`config.mk`:
```
export PLATFORM = asap7
export DESIGN_NAME = wb_stage
export DESIGN_NICKNAME = d
export VERILOG_FILES = /design/src/rtl/wb_stage.sv
export SDC_FILE = /design/constraint.sdc
export NUM_CORES = 1
export LEC_CHECK = 0
export BUFFER_PORTS_ARGS = -buffer_cell BUFx2_ASAP7_75t_R
export CAP_MARGIN = 20
export CELL_PAD_IN_SITES_DETAIL_PLACEMENT = 1
export CELL_PAD_IN_SITES_GLOBAL_PLACEMENT = 1
export CORE_MARGIN = 1.5
export CORE_UTILIZATION = 30
export CORNER = BC
export DETAILED_ROUTE_END_ITERATION = 16
export PLACE_DENSITY_LB_ADDON = 0.1
export SETUP_SLACK_MARGIN = 50.0
export SYNTH_ARGS = -nofsm -noshare
export SYNTH_HDL_FRONTEND = slang
export SYNTH_SLANG_ARGS = --single-unit
```
`constraint.sdc`:
```
# times in ps, capacitances in fF
create_clock -name clk_i -period 810 [get_ports clk_i]
set_clock_uncertainty 15 [all_clocks]
set_input_delay 40.5 -clock clk_i [delete_from_list [all_inputs] [get_ports clk_i]]
set_output_delay 40.5 -clock clk_i [all_outputs]
set_load 0.5 [all_outputs]
```
`src/rtl/wb_stage.sv`:
```
// Writeback stage: a capture register (S1) followed by a write register (S2).
// Load results are formatted combinationally from S1, and both stages feed the bypass network.
module wb_stage #(
    parameter int WIDTH = 64,
    parameter int DEPTH = 5
) (
    input  logic             clk_i,
    input  logic             rst_ni,
    input  logic             in_valid_i,
    output logic             in_ready_o,
    input  logic             stall_i,
    input  logic             flush_i,
    input  logic             rd_we_i,
    input  logic [DEPTH-1:0] rd_addr_i,
    input  logic [1:0]       wb_sel_i,
    input  logic [WIDTH-1:0] alu_res_i,
    input  logic [WIDTH-1:0] load_data_i,
    input  logic [WIDTH-1:0] pc_plus4_i,
    input  logic [1:0]       ld_size_i,
    input  logic             ld_unsigned_i,
    input  logic [2:0]       addr_low_i,
    output logic             wr_en_o,
    output logic [DEPTH-1:0] addr_wr_o,
    output logic [WIDTH-1:0] data_wr_o,
    output logic             fwd1_valid_o,
    output logic [DEPTH-1:0] fwd1_addr_o,
    output logic [WIDTH-1:0] fwd1_data_o,
    output logic             fwd2_valid_o,
    output logic [DEPTH-1:0] fwd2_addr_o,
    output logic [WIDTH-1:0] fwd2_data_o,
    output logic [63:0]      retired_o
);

    logic             v1_q, we1_q, uns1_q;
    logic [DEPTH-1:0] addr1_q;
    logic [1:0]       sel1_q, size1_q;
    logic [WIDTH-1:0] alu1_q, ld1_q, pc1_q;
    logic [2:0]       alow1_q;

    logic             v2_q, we2_q;
    logic [DEPTH-1:0] addr2_q;
    logic [WIDTH-1:0] data2_q;
    logic [63:0]      retired_q;

    logic [WIDTH-1:0] sh_b, sh_h, sh_w, ld_ext, fmt_d;
    logic             sext;

    // S1 load condition: flush wins over everything; stall holds the contents.
    always_ff @(posedge clk_i or negedge rst_ni) begin
        if (!rst_ni) begin
            v1_q    <= 1'b0;
            we1_q   <= 1'b0;
            uns1_q  <= 1'b0;
            addr1_q <= '0;
            sel1_q  <= 2'b00;
            size1_q <= 2'b00;
            alu1_q  <= '0;
            ld1_q   <= '0;
            pc1_q   <= '0;
            alow1_q <= 3'd0;
        end else if (flush_i) begin
            v1_q <= 1'b0;
        end else if (!stall_i) begin
            v1_q <= in_valid_i;
            if (in_valid_i) begin
                we1_q   <= rd_we_i;
                uns1_q  <= ld_unsigned_i;
                addr1_q <= rd_addr_i;
                sel1_q  <= wb_sel_i;
                size1_q <= ld_size_i;
                alu1_q  <= alu_res_i;
                ld1_q   <= load_data_i;
                pc1_q   <= pc_plus4_i;
                alow1_q <= addr_low_i;
            end
        end
    end

    // The shift amounts drop the offset bits that lie below the access size.
    always_comb begin
        sh_b = ld1_q >> {alow1_q, 3'b000};
        sh_h = ld1_q >> {alow1_q[2:1], 4'b0000};
        sh_w = ld1_q >> {alow1_q[2], 5'b00000};
        sext = 1'b0;
        ld_ext = ld1_q;
        case (size1_q)
            2'b00: begin
                sext   = !uns1_q && sh_b[7];
                ld_ext = {{(WIDTH-8){sext}}, sh_b[7:0]};
            end
            2'b01: begin
                sext   = !uns1_q && sh_h[15];
                ld_ext = {{(WIDTH-16){sext}}, sh_h[15:0]};
            end
            2'b10: begin
                sext   = !uns1_q && sh_w[31];
                ld_ext = {{(WIDTH-32){sext}}, sh_w[31:0]};
            end
            default: ld_ext = ld1_q;
        endcase
    end

    always_comb begin
        case (sel1_q)
            2'b00:   fmt_d = alu1_q;
            2'b01:   fmt_d = ld_ext;
            2'b10:   fmt_d = pc1_q;
            default: fmt_d = '0;
        endcase
    end

    // A stall keeps the instruction in S1, so S2 receives a bubble.
    always_ff @(posedge clk_i or negedge rst_ni) begin
        if (!rst_ni) begin
            v2_q      <= 1'b0;
            we2_q     <= 1'b0;
            addr2_q   <= '0;
            data2_q   <= '0;
            retired_q <= 64'd0;
        end else begin
            v2_q    <= v1_q && !stall_i;
            we2_q   <= we1_q;
            addr2_q <= addr1_q;
            data2_q <= fmt_d;
            if (v2_q) retired_q <= retired_q + 64'd1;
        end
    end

    assign in_ready_o   = !stall_i;
    assign wr_en_o      = v2_q && we2_q && (addr2_q != '0);
    assign addr_wr_o    = addr2_q;
    assign data_wr_o    = data2_q;
    // Loads in S1 are not forwarded.
    assign fwd1_valid_o = v1_q && we1_q && (addr1_q != '0) && (sel1_q != 2'b01);
    assign fwd1_addr_o  = addr1_q;
    assign fwd1_data_o  = fmt_d;
    assign fwd2_valid_o = wr_en_o;
    assign fwd2_addr_o  = addr2_q;
    assign fwd2_data_o  = data2_q;
    assign retired_o    = retired_q;

endmodule

```
==> results.toml, run 1 <==
[timing]
hold_violations = 0
fmax_ghz = 1.91
rsz0062_at_grt = "false"
drv_slew = 0
fin_crit_ps = 522
tightest_slew_ps = 310
relSlewSlack_pct = 2.98
setup_tns_ps = 0
period_share_pct = 64.5
setup_viol = 0

[yosys]
ys.flop_type = "DFFASRHQNx1"
yosysTopAreaCellShare_pct = 51.1
syn_area_um2 = 254
ys_warn_count = 1
async_flop_share_pct = 100
synth_cell_type_count = 27
synthCells = 1823
yosysMostFrequentCell = "DFFASRHQNx1"
syn_avg_cell_area_um2 = 0.139
yosys_register_bits = 342
synth_top_area_cell = "DFFASRHQNx1"
ys_top_cells_by_count = "DFFASRHQNx1, INVx1, AO21x1"
ys_seq_area_share_pct = 51.1
synth_area_leaders = "DFFASRHQNx1, AO21x1, AND2x2"

[grt]
grt-busiest-layer = "M2"
grt_overflow_total = 0
first_global_vias = 20726
m2_usage_pct = 23.7
use_m3_pct = 19.0
track_usage_pct = 9.87
grt_max_degree = 104
use_m4_pct = 3.12
grt_pass1_wl_um = 12800

[worst_setup_path]
startpoint = "alow1_q[2]"
arrival_ps = 467
worstSetupStartpointType = "flop"
crit_type = "reg2out"
critPathTopFamily = "compound AO/OA/AOI/OAI gates"
crit_required_ps = 755
rr_startpoint = "alow1_q[2]"
path_buf_inv = 3
slowest_delay_ps = 109
path_max_fanout = 54
path_cells = "INVx1, BUFx3, NAND2x1, AO32x1, OA21x2, OA211x2, AO221x1, BUFx2"
end_kind = "output port"
crit_slowest_cell = "DFFASRHQNx1"

[pwr]
powerDensity_nw_per_um2 = 5500
vdd_drop_max_mv = 2.01
p_leak_nw = 177

[detailed_routing]
detail-route-antenna-nets = 0
dr.pass1.iters = 4
vias = 22589
routed_wl_um = 8850
avgViaCountPerCell = 6.52
dr.first_iter.drc_count = 614
drc = 0
wire_per_inst_um = 2.55

[clock_tree]
clk_path_buf_depth = 3
cts_htree_levels = 1
clock_latency_ps = 75
cts_resized = 0
root_buffer = "BUFx8"
cts_num_sinks = 342
cts_setup_buffers = 0
cts_inserted_buffers = 22
clk_pin_slew_worst_paths_ps = 18
cts_tree = "built"

[die]
core_um2 = 839
ioPinCount = 486
die-area_um2 = 1030
die_h_um = 32.1
die_x_um = 32.1
initial_core_util_pct = 30.2
fp-row-count = 107

[layout]
stdcell_count = 3465
drive_gt1_share_pct = 48.5
n_antenna_cell = 0
nets = 3392
area_delta_synth_final_pct = 41.5

[outcome]
status = "finished clean"

[place]
dp_cells = 2755
port_buffers = 485
dp_hpwl_um = 6440
routabilityCongestion = 0.585

[worst_hold_path]
hp-class = "in2reg"
worstHoldStart = "alu_res_i[8]"

[job]
maxCapViolCount = 0
## worst register-to-register path, stage delays in order (launching register included)
cell	delay, ps
DFFASRHQNx1	114
INVx1	16
BUFx3	45
NAND2x1	54
AO32x1	25
OA21x2	18
OA211x2	39
AO221x1	67
## metal layers
layer	vias to the layer above	share of wire (%)	wire [um]
M4	303	9.5	843
M3	1317	46	4100
M2	12710	40	3540
M7	-	0	0
M5	2	4.1	366
M6	0	0	0
M1	8257	-	-
## repair_timing
action | in CTS | in global routing
setup endpoints to repair | 0 | 0
endpoints found under the hold margin | 341 | 81
hold buffers | 560 | 109
## stage by stage
step	utilization (%)	power, mW	instance area, um2	setup WS, ps	hold slack, ps
after detailed placement	35.8	1.35	300	385	24.2
final	42.7	1.97	359	288	4.01
after floorplan	-	1.13	268	521	8.60
after CTS	41.8	1.98	351	305	-25.2
after global placement	35.8	1.35	300	387	24.1
after global routing	42.7	2.05	359	277	-0.0149
## logic make-up after synthesis
family | after synthesis | synth area share [%]
AOI/OAI and AO/OA | 460 | 18.5
DFF | 342 | 51.1
other | 1 | 0.0173
and+or+nand+nor | 513 | 18.1
buffers and inverters | 477 | 10.3
xor gates and xnor gates | 30 | 1.90
## placed cells by master, fill, tap and decap left out, types with 2 or more instances in the layout
master          n
INVx4           3
XNOR2x2        28
OR3x1          67
BUFx8           7
BUFx2        1157
OR5x1          13
AND3x1         26
TIEHIx1       342
AO21x1        244
AO32x1         11
AND2x2        153
BUFx12          5
AOI21x1        18
NOR2x1         82
OA21x2         49
DFFASRHQNx1   342
BUFx6f          3
INVx1         303
OA211x2        92
NAND2x1       105
BUFx16f        20
OAI21x1         6
BUFx3           9
AND5x1          2
AO221x1        39
OR2x2          19
OR4x1          43
## state kept, by name (all words and copies together) (netlist names)
name / cells
addr_wr_o: 5
alow1_q: 3
alu1_q: 64
data_wr_o: 64
fwd1_addr_o: 5
ld1_q: 64
pc1_q: 64
retired_o: 64
sel1_q: 2
size1_q: 2
uns1_q: 1
v1_q: 1
v2_q: 1
we1_q: 1
we2_q: 1
## power breakdown
group | total (mW) | switching, mW | internal, mW
Clock | 0.550 | 0.246 | 0.304
Sequential | 0.716 | 0.0737 | 0.643
Combinational | 0.709 | 0.322 | 0.386
## layout make-up
class	instances	area (um2)
clock buffer	34	8.69
clock inverter	6	0.787
fill	5745	481
inverter	303	13.3
multi-input combinational	1003	98.0
sequential	342	130
tap	268	7.81
tie	342	15.0
timing repair buffer	1167	85.7
## path summary, 6_finish.rpt
path	cells after the start	slack [ps]	end
max in group asynchronous	5	564	alu1_q[51]
worst min register to register	1	21	addr_wr_o[0]
worst max-delay path	8	288	fwd1_data_o[59]
worst max register to register	7	400	data_wr_o[59]
worst min-delay path	5	4	alu1_q[8]
min in group asynchronous	4	14	alu1_q[15]
Power figures use the tool's default switching activity.
==> run 2, diff against run 1 <==
==> constraint.sdc (replaced) <==
# times in ps, capacitances in fF
create_clock -name clk_i -period 484 [get_ports clk_i]
set_clock_uncertainty 15 [all_clocks]
set_input_delay 24.2 -clock clk_i [delete_from_list [all_inputs] [get_ports clk_i]]
set_output_delay 24.2 -clock clk_i [all_outputs]
set_load 0.5 [all_outputs]
==> results.toml, run 2 (synthesis results as in run 1) <==
[outcome]
status = "finished clean"

[layout]
area_delta_synth_final_pct = 48.6
drive_gt1_share_pct = 52.3
layout_commonest_cell = "BUFx2"
fillers = 5913
nets = 3646
n_antenna_cell = 0
stdcell_count = 3717
final_cell_mix = "BUFx2, DFFASRHQNx1, TIEHIx1"

[timing]
setup_viol = 0
rsz0062_at_grt = "false"
tightest_slew_ps = 265
holdWs_ps = 2.86
fmax_ghz = 2.41
fin_crit_ps = 414
worst_slack_ps = 69.9
drv_slew = 0
hold_violations = 0
period_share_pct = 85.6
relSlewSlack_pct = 17.0
setup_tns_ps = 0

[pwr]
clock_power_share_pct = 25.7
combinationalPowerShare_pct = 38.7
p_seq_share_pct = 35.6
switching_share_pct = 32.8
power_switching_mw = 1.10
powerDensity_nw_per_um2 = 8870
p_int_mw = 2.24
finalPower_mw = 3.34
vdd_drop_max_mv = 4.08
p_leak_nw = 188

[grt]
track_usage_pct = 10.0
grt_overflow_total = 0
grt_pass1_wl_um = 12900
grt_max_degree = 101
first_global_vias = 20988

[clock_tree]
clock_latency_ps = 73
cts_num_sinks = 342
clk_pin_slew_worst_paths_ps = 13
cts_htree_levels = 1
cts_inserted_buffers = 21
clk_path_buf_depth = 3
cts_tree = "built"
root_buffer = "BUFx8"

[detailed_routing]
dr.pass1.iters = 4
wl_m4_um = 884
wire_per_inst_um = 2.47
vias = 23670
avgViaCountPerCell = 6.37
drc = 0
wl_m3_um = 4320
wl_m2_um = 3630
dr.first_iter.drc_count = 542
routed_wl_um = 9180
detail-route-antenna-nets = 0

[place]
dp_cells = 2767
dp_hpwl_um = 6520
post-place-ws_ps = 141
port_buffers = 485
routabilityCongestion = 0.579

[die]
core_um2 = 839
initial_core_util_pct = 30.2
die-area_um2 = 1030
ioPinCount = 486
fp-row-count = 107
die_h_um = 32.1
die_x_um = 32.1

[worst_setup_path]
worstRegToRegCells = 6
end_kind = "output port"
arrival_ps = 375
worstSetupStartpointType = "flop"
crit_required_ps = 445
path_max_fanout = 53
crit_type = "reg2out"

[worst_hold_path]
hp-class = "in2reg"
hold_depth = 6

[job]
maxCapViolCount = 0
==> run 2: changes by cell type in the layout (fill, tap and decap cells not counted) <==
cell / before / now
BUFx3: 9 / 22
BUFx6f: 3 / 8
CKINVDCx6p67: 1 / 0
BUFx16f: 20 / 18
BUFx2: 1157 / 1393
BUFx12: 5 / 3
INVx3: 1 / 5
INVx4: 3 / 2
==> run 2: worst paths after layout <==
| path | from | to | slack (ps) |
|---|---|---|---|
| max in group asynchronous | rst_ni | ld1_q[0] | 360 |
| setup / recovery | alow1_q[2] | fwd1_data_o[8] | 70 |
| min in group asynchronous | rst_ni | alu1_q[11] | 7 |
| setup reg to reg | v2_q | retired_o[57] | 155 |
| hold / removal | load_data_i[56] | ld1_q[56] | 3 |
| hold reg to reg | fwd1_addr_o[2] | addr_wr_o[2] | 22 |
==> run 2: metrics by stage <==
step | utilization [%] | instance area [um2]
floorplan | - | 268
global placement | 35.9 | 302
detailed placement | 35.9 | 302
CTS | 41.8 | 351
global route | 44.9 | 377
finish | 44.9 | 377
==> run 2: cell type report <==
cell class	instances	area (um2)	area share, %
clock buffer	29	7.67	2.04
clock inverter	8	0.642	0.170
inverter	303	13.3	3.52
multi-input combinational	1003	98.0	26.0
sequential	342	130	34.4
tap	268	7.81	2.08
tie	342	15.0	3.97
timing repair buffer	1422	105	27.8
==> run 2: layer usage <==
metal	vias up	track usage (%)
M1	8762	-
M2	13266	24.0
M3	1329	19.4
M4	311	3.08
M5	2	2.58
M6	0	0
M7	-	0
==> run 2: power groups by stage <==
stage          logic [mW]  clock network [mW]  registers [mW]
3_3_place_gp         1.05                   0            1.21
2_1_floorplan       0.718                   0            1.18
5_1_grt              1.36               0.903            1.20
6_report             1.29               0.858            1.19
3_5_place_dp         1.05                   0            1.21
4_1_cts              1.21               0.874            1.19
==> run 2: what timing repair did <==
| item | CTS | global route |
|---|---|---|
| hold buffers | 562 | 345 |
| resized for setup | 0 | 0 |
| setup buffers | 0 | 6 |
| setup endpoints to repair | 0 | 26 |
| hold endpoints to repair | 325 | 121 |
==> run 2: worst max-delay path, stage by stage (launching register included) <==
cell and delay [ps]:
DFFASRHQNx1 78, INVx1 20, BUFx3 44, OR3x1 39, NAND2x1 22, AO221x1 26, OR3x1 14, AO32x1 23
BUFx2 16
==> run 3, diff against run 2 <==
--- a/config.mk
+++ b/config.mk
@@ -5,6 +5,7 @@
 export SDC_FILE = /design/constraint.sdc
 export NUM_CORES = 1
 export LEC_CHECK = 0
+export ABC_AREA = 1
 export BUFFER_PORTS_ARGS = -buffer_cell BUFx2_ASAP7_75t_R
 export CAP_MARGIN = 20
 export CELL_PAD_IN_SITES_DETAIL_PLACEMENT = 1
==> results.toml, run 3 <==
[clock_tree]
clk_path_buf_depth = 3
clk_pin_slew_worst_paths_ps = 14
cts_num_sinks = 342
cts_resized = 0
root_buffer = "BUFx8"
cts_htree_levels = 1
clock_latency_ps = 72
cts_tree = "built"
cts_inserted_buffers = 21

[detailed_routing]
avgViaCountPerCell = 6.15
vias = 25416
routed_wl_um = 9950
drc = 0
wire_per_inst_um = 2.41
detail-route-antenna-nets = 0
dr.first_iter.drc_count = 383
dr.pass1.iters = 4

[die]
die-area_um2 = 1120
fp-row-count = 112
die_h_um = 33.4
core_um2 = 918
die_x_um = 33.4
initial_core_util_pct = 30.2
ioPinCount = 486

[outcome]
status = "finished clean"

[worst_setup_path]
slowest_delay_ps = 59
crit_slowest_cell = "INVx1"
crit_required_ps = 445
path_buf_inv = 4
arrival_ps = 369
worstSetupStartpointType = "flop"
reg2reg_setup_slack_ps = 171
end_kind = "output port"
crit_type = "reg2out"
cpMostUsedCell = "OAI21x1"
critPathTopFamily = "buffers and inverters"
path_max_fanout = 20
r2r_end = "data_wr_o[20]"
worstRegToRegCells = 10
path_cells = "BUFx3, INVx1, NOR2x1, OAI21x1, AOI21x1, OAI21x1, OAI21x1, BUFx3, OAI21x1, NAND2x1, BUFx2"
rr_startpoint = "alow1_q[1]"

[grt]
grt_overflow_total = 0
grt_pass1_wl_um = 13600
first_global_vias = 22448
grt_max_degree = 74
track_usage_pct = 9.73

[place]
routabilityCongestion = 0.572
post-place-ws_ps = 103
dp_hpwl_um = 7050
dpl_cell_area_um2 = 327
port_buffers = 485

[timing]
tightest_slew_ps = 272
fin_crit_ps = 408
drv_slew = 0
hold_violations = 0
fmax_ghz = 2.45
worst_slack_ps = 75.8
setup_tns_ps = 0
relSlewSlack_pct = 15.1
setup_viol = 0
period_share_pct = 84.3
rsz0062_at_grt = "false"

[yosys]
yosys_register_bits = 342
synth_top_area_cell = "DFFASRHQNx1"
yosysTopAreaCellShare_pct = 46.7
ys_seq_area_share_pct = 46.7
ys.flop_type = "DFFASRHQNx1"
ys_warn_count = 1
syn_area_um2 = 277
synthCells = 2071
synth_cell_type_count = 28
syn_avg_cell_area_um2 = 0.134
ys_top_cells_by_count = "NOR2x1, INVx1, DFFASRHQNx1"
yosysMostFrequentCell = "NOR2x1"
async_flop_share_pct = 100
synth_area_leaders = "DFFASRHQNx1, NOR2x1, AO21x1"

[worst_hold_path]
hold_depth = 7
hp-class = "in2reg"
min_delay_worst_endpoint = "v1_q"
worstHoldStart = "flush_i"

[pwr]
finalPower_mw = 3.49
powerDensity_nw_per_um2 = 8480
vdd_drop_max_mv = 3.66
p_leak_nw = 197

[layout]
area_delta_synth_final_pct = 48.5
drive_gt1_share_pct = 44.8
nets = 4051
fillers = 6612
n_antenna_cell = 0
final_area_um2 = 412
layout_commonest_cell = "BUFx2"
multi_input_area_um2 = 119
final_cell_mix = "BUFx2, NOR2x1, INVx1"
ff_latch_area_um2 = 130

[job]
maxCapViolCount = 0
run 3: metrics by stage:
| step | util, % | cells | hold WS (ps) |
|---|---|---|---|
| floorplan | - | 2412 | -7.70 |
| global placement | 35.6 | 3044 | 19.0 |
| detailed placement | 35.7 | 3045 | 17.1 |
| CTS | 41.4 | 3700 | -50.0 |
| global route | 44.9 | 4131 | 2.17 |
| finish | 44.9 | 4131 | 7.86 |
run 3: worst reg2reg max path, stage delays in order (launching register included):
cell and delay [ps]:
DFFASRHQNx1 39, BUFx3 28, INVx1 57, AOI21x1 25, NAND2x1 10, AOI21x1 12, INVx1 12, AOI21x1 40
BUFx6f 29, OAI21x1 15, NAND2x1 14
run 3: worst max path at each step:
stage                     from         endpoint  cells past startpoint
floorplan           alow1_q[2]  fwd1_data_o[31]                     10
global placement    alow1_q[2]  fwd1_data_o[62]                     10
detailed placement  alow1_q[2]  fwd1_data_o[62]                     10
CTS                 alow1_q[2]  fwd1_data_o[21]                     10
global route        alow1_q[1]  fwd1_data_o[20]                     11
finish              alow1_q[1]  fwd1_data_o[62]                     11
run 3: area by class of cell:
class                   count  share of cell area [%]
clock inverters             5                  0.0991
clock buffers              28                    1.77
inverters                 354                    3.79
tie cells                 342                    3.63
flip-flops and latches    342                    31.5
well taps                 281                    1.99
multi-input cells        1204                    29.0
repair buffers           1575                    28.2
run 3: cells by family (layout without fill, tap and decap cells):
group | after synthesis | after routing | share of synthesized area [%]
and+or+nand+nor | 651 | 651 | 21.1
buffers and inverters | 524 | 1962 | 10.3
AOI/OAI and AO/OA | 514 | 514 | 19.7
DFF | 342 | 342 | 46.7
xor gates and xnor gates | 39 | 39 | 2.25
other | 1 | 342 | 0.0158
run 3: what timing repair did:
action                                  4_1_cts  5_1_grt
setup buffers                                 3        5
endpoints found under the setup margin       18        1
endpoints found under the hold margin       303      209
hold buffers                                619      426
pin swaps                                     1        0
run 3: power by group:
group | internal (mW) | switching (mW) | total (mW)
logic | 0.733 | 0.721 | 1.45
clock network | 0.427 | 0.397 | 0.824
registers | 1.07 | 0.145 | 1.21
run 3: metal layers:
| layer | up-vias | track usage, % | wire (um) |
|---|---|---|---|
| M7 | - | 0 | 0 |
| M6 | 0 | 0 | 0 |
| M5 | 2 | 2.17 | 358 |
| M4 | 323 | 2.79 | 749 |
| M3 | 1260 | 19.3 | 4810 |
| M2 | 14256 | 23.2 | 4030 |
| M1 | 9575 | - | - |
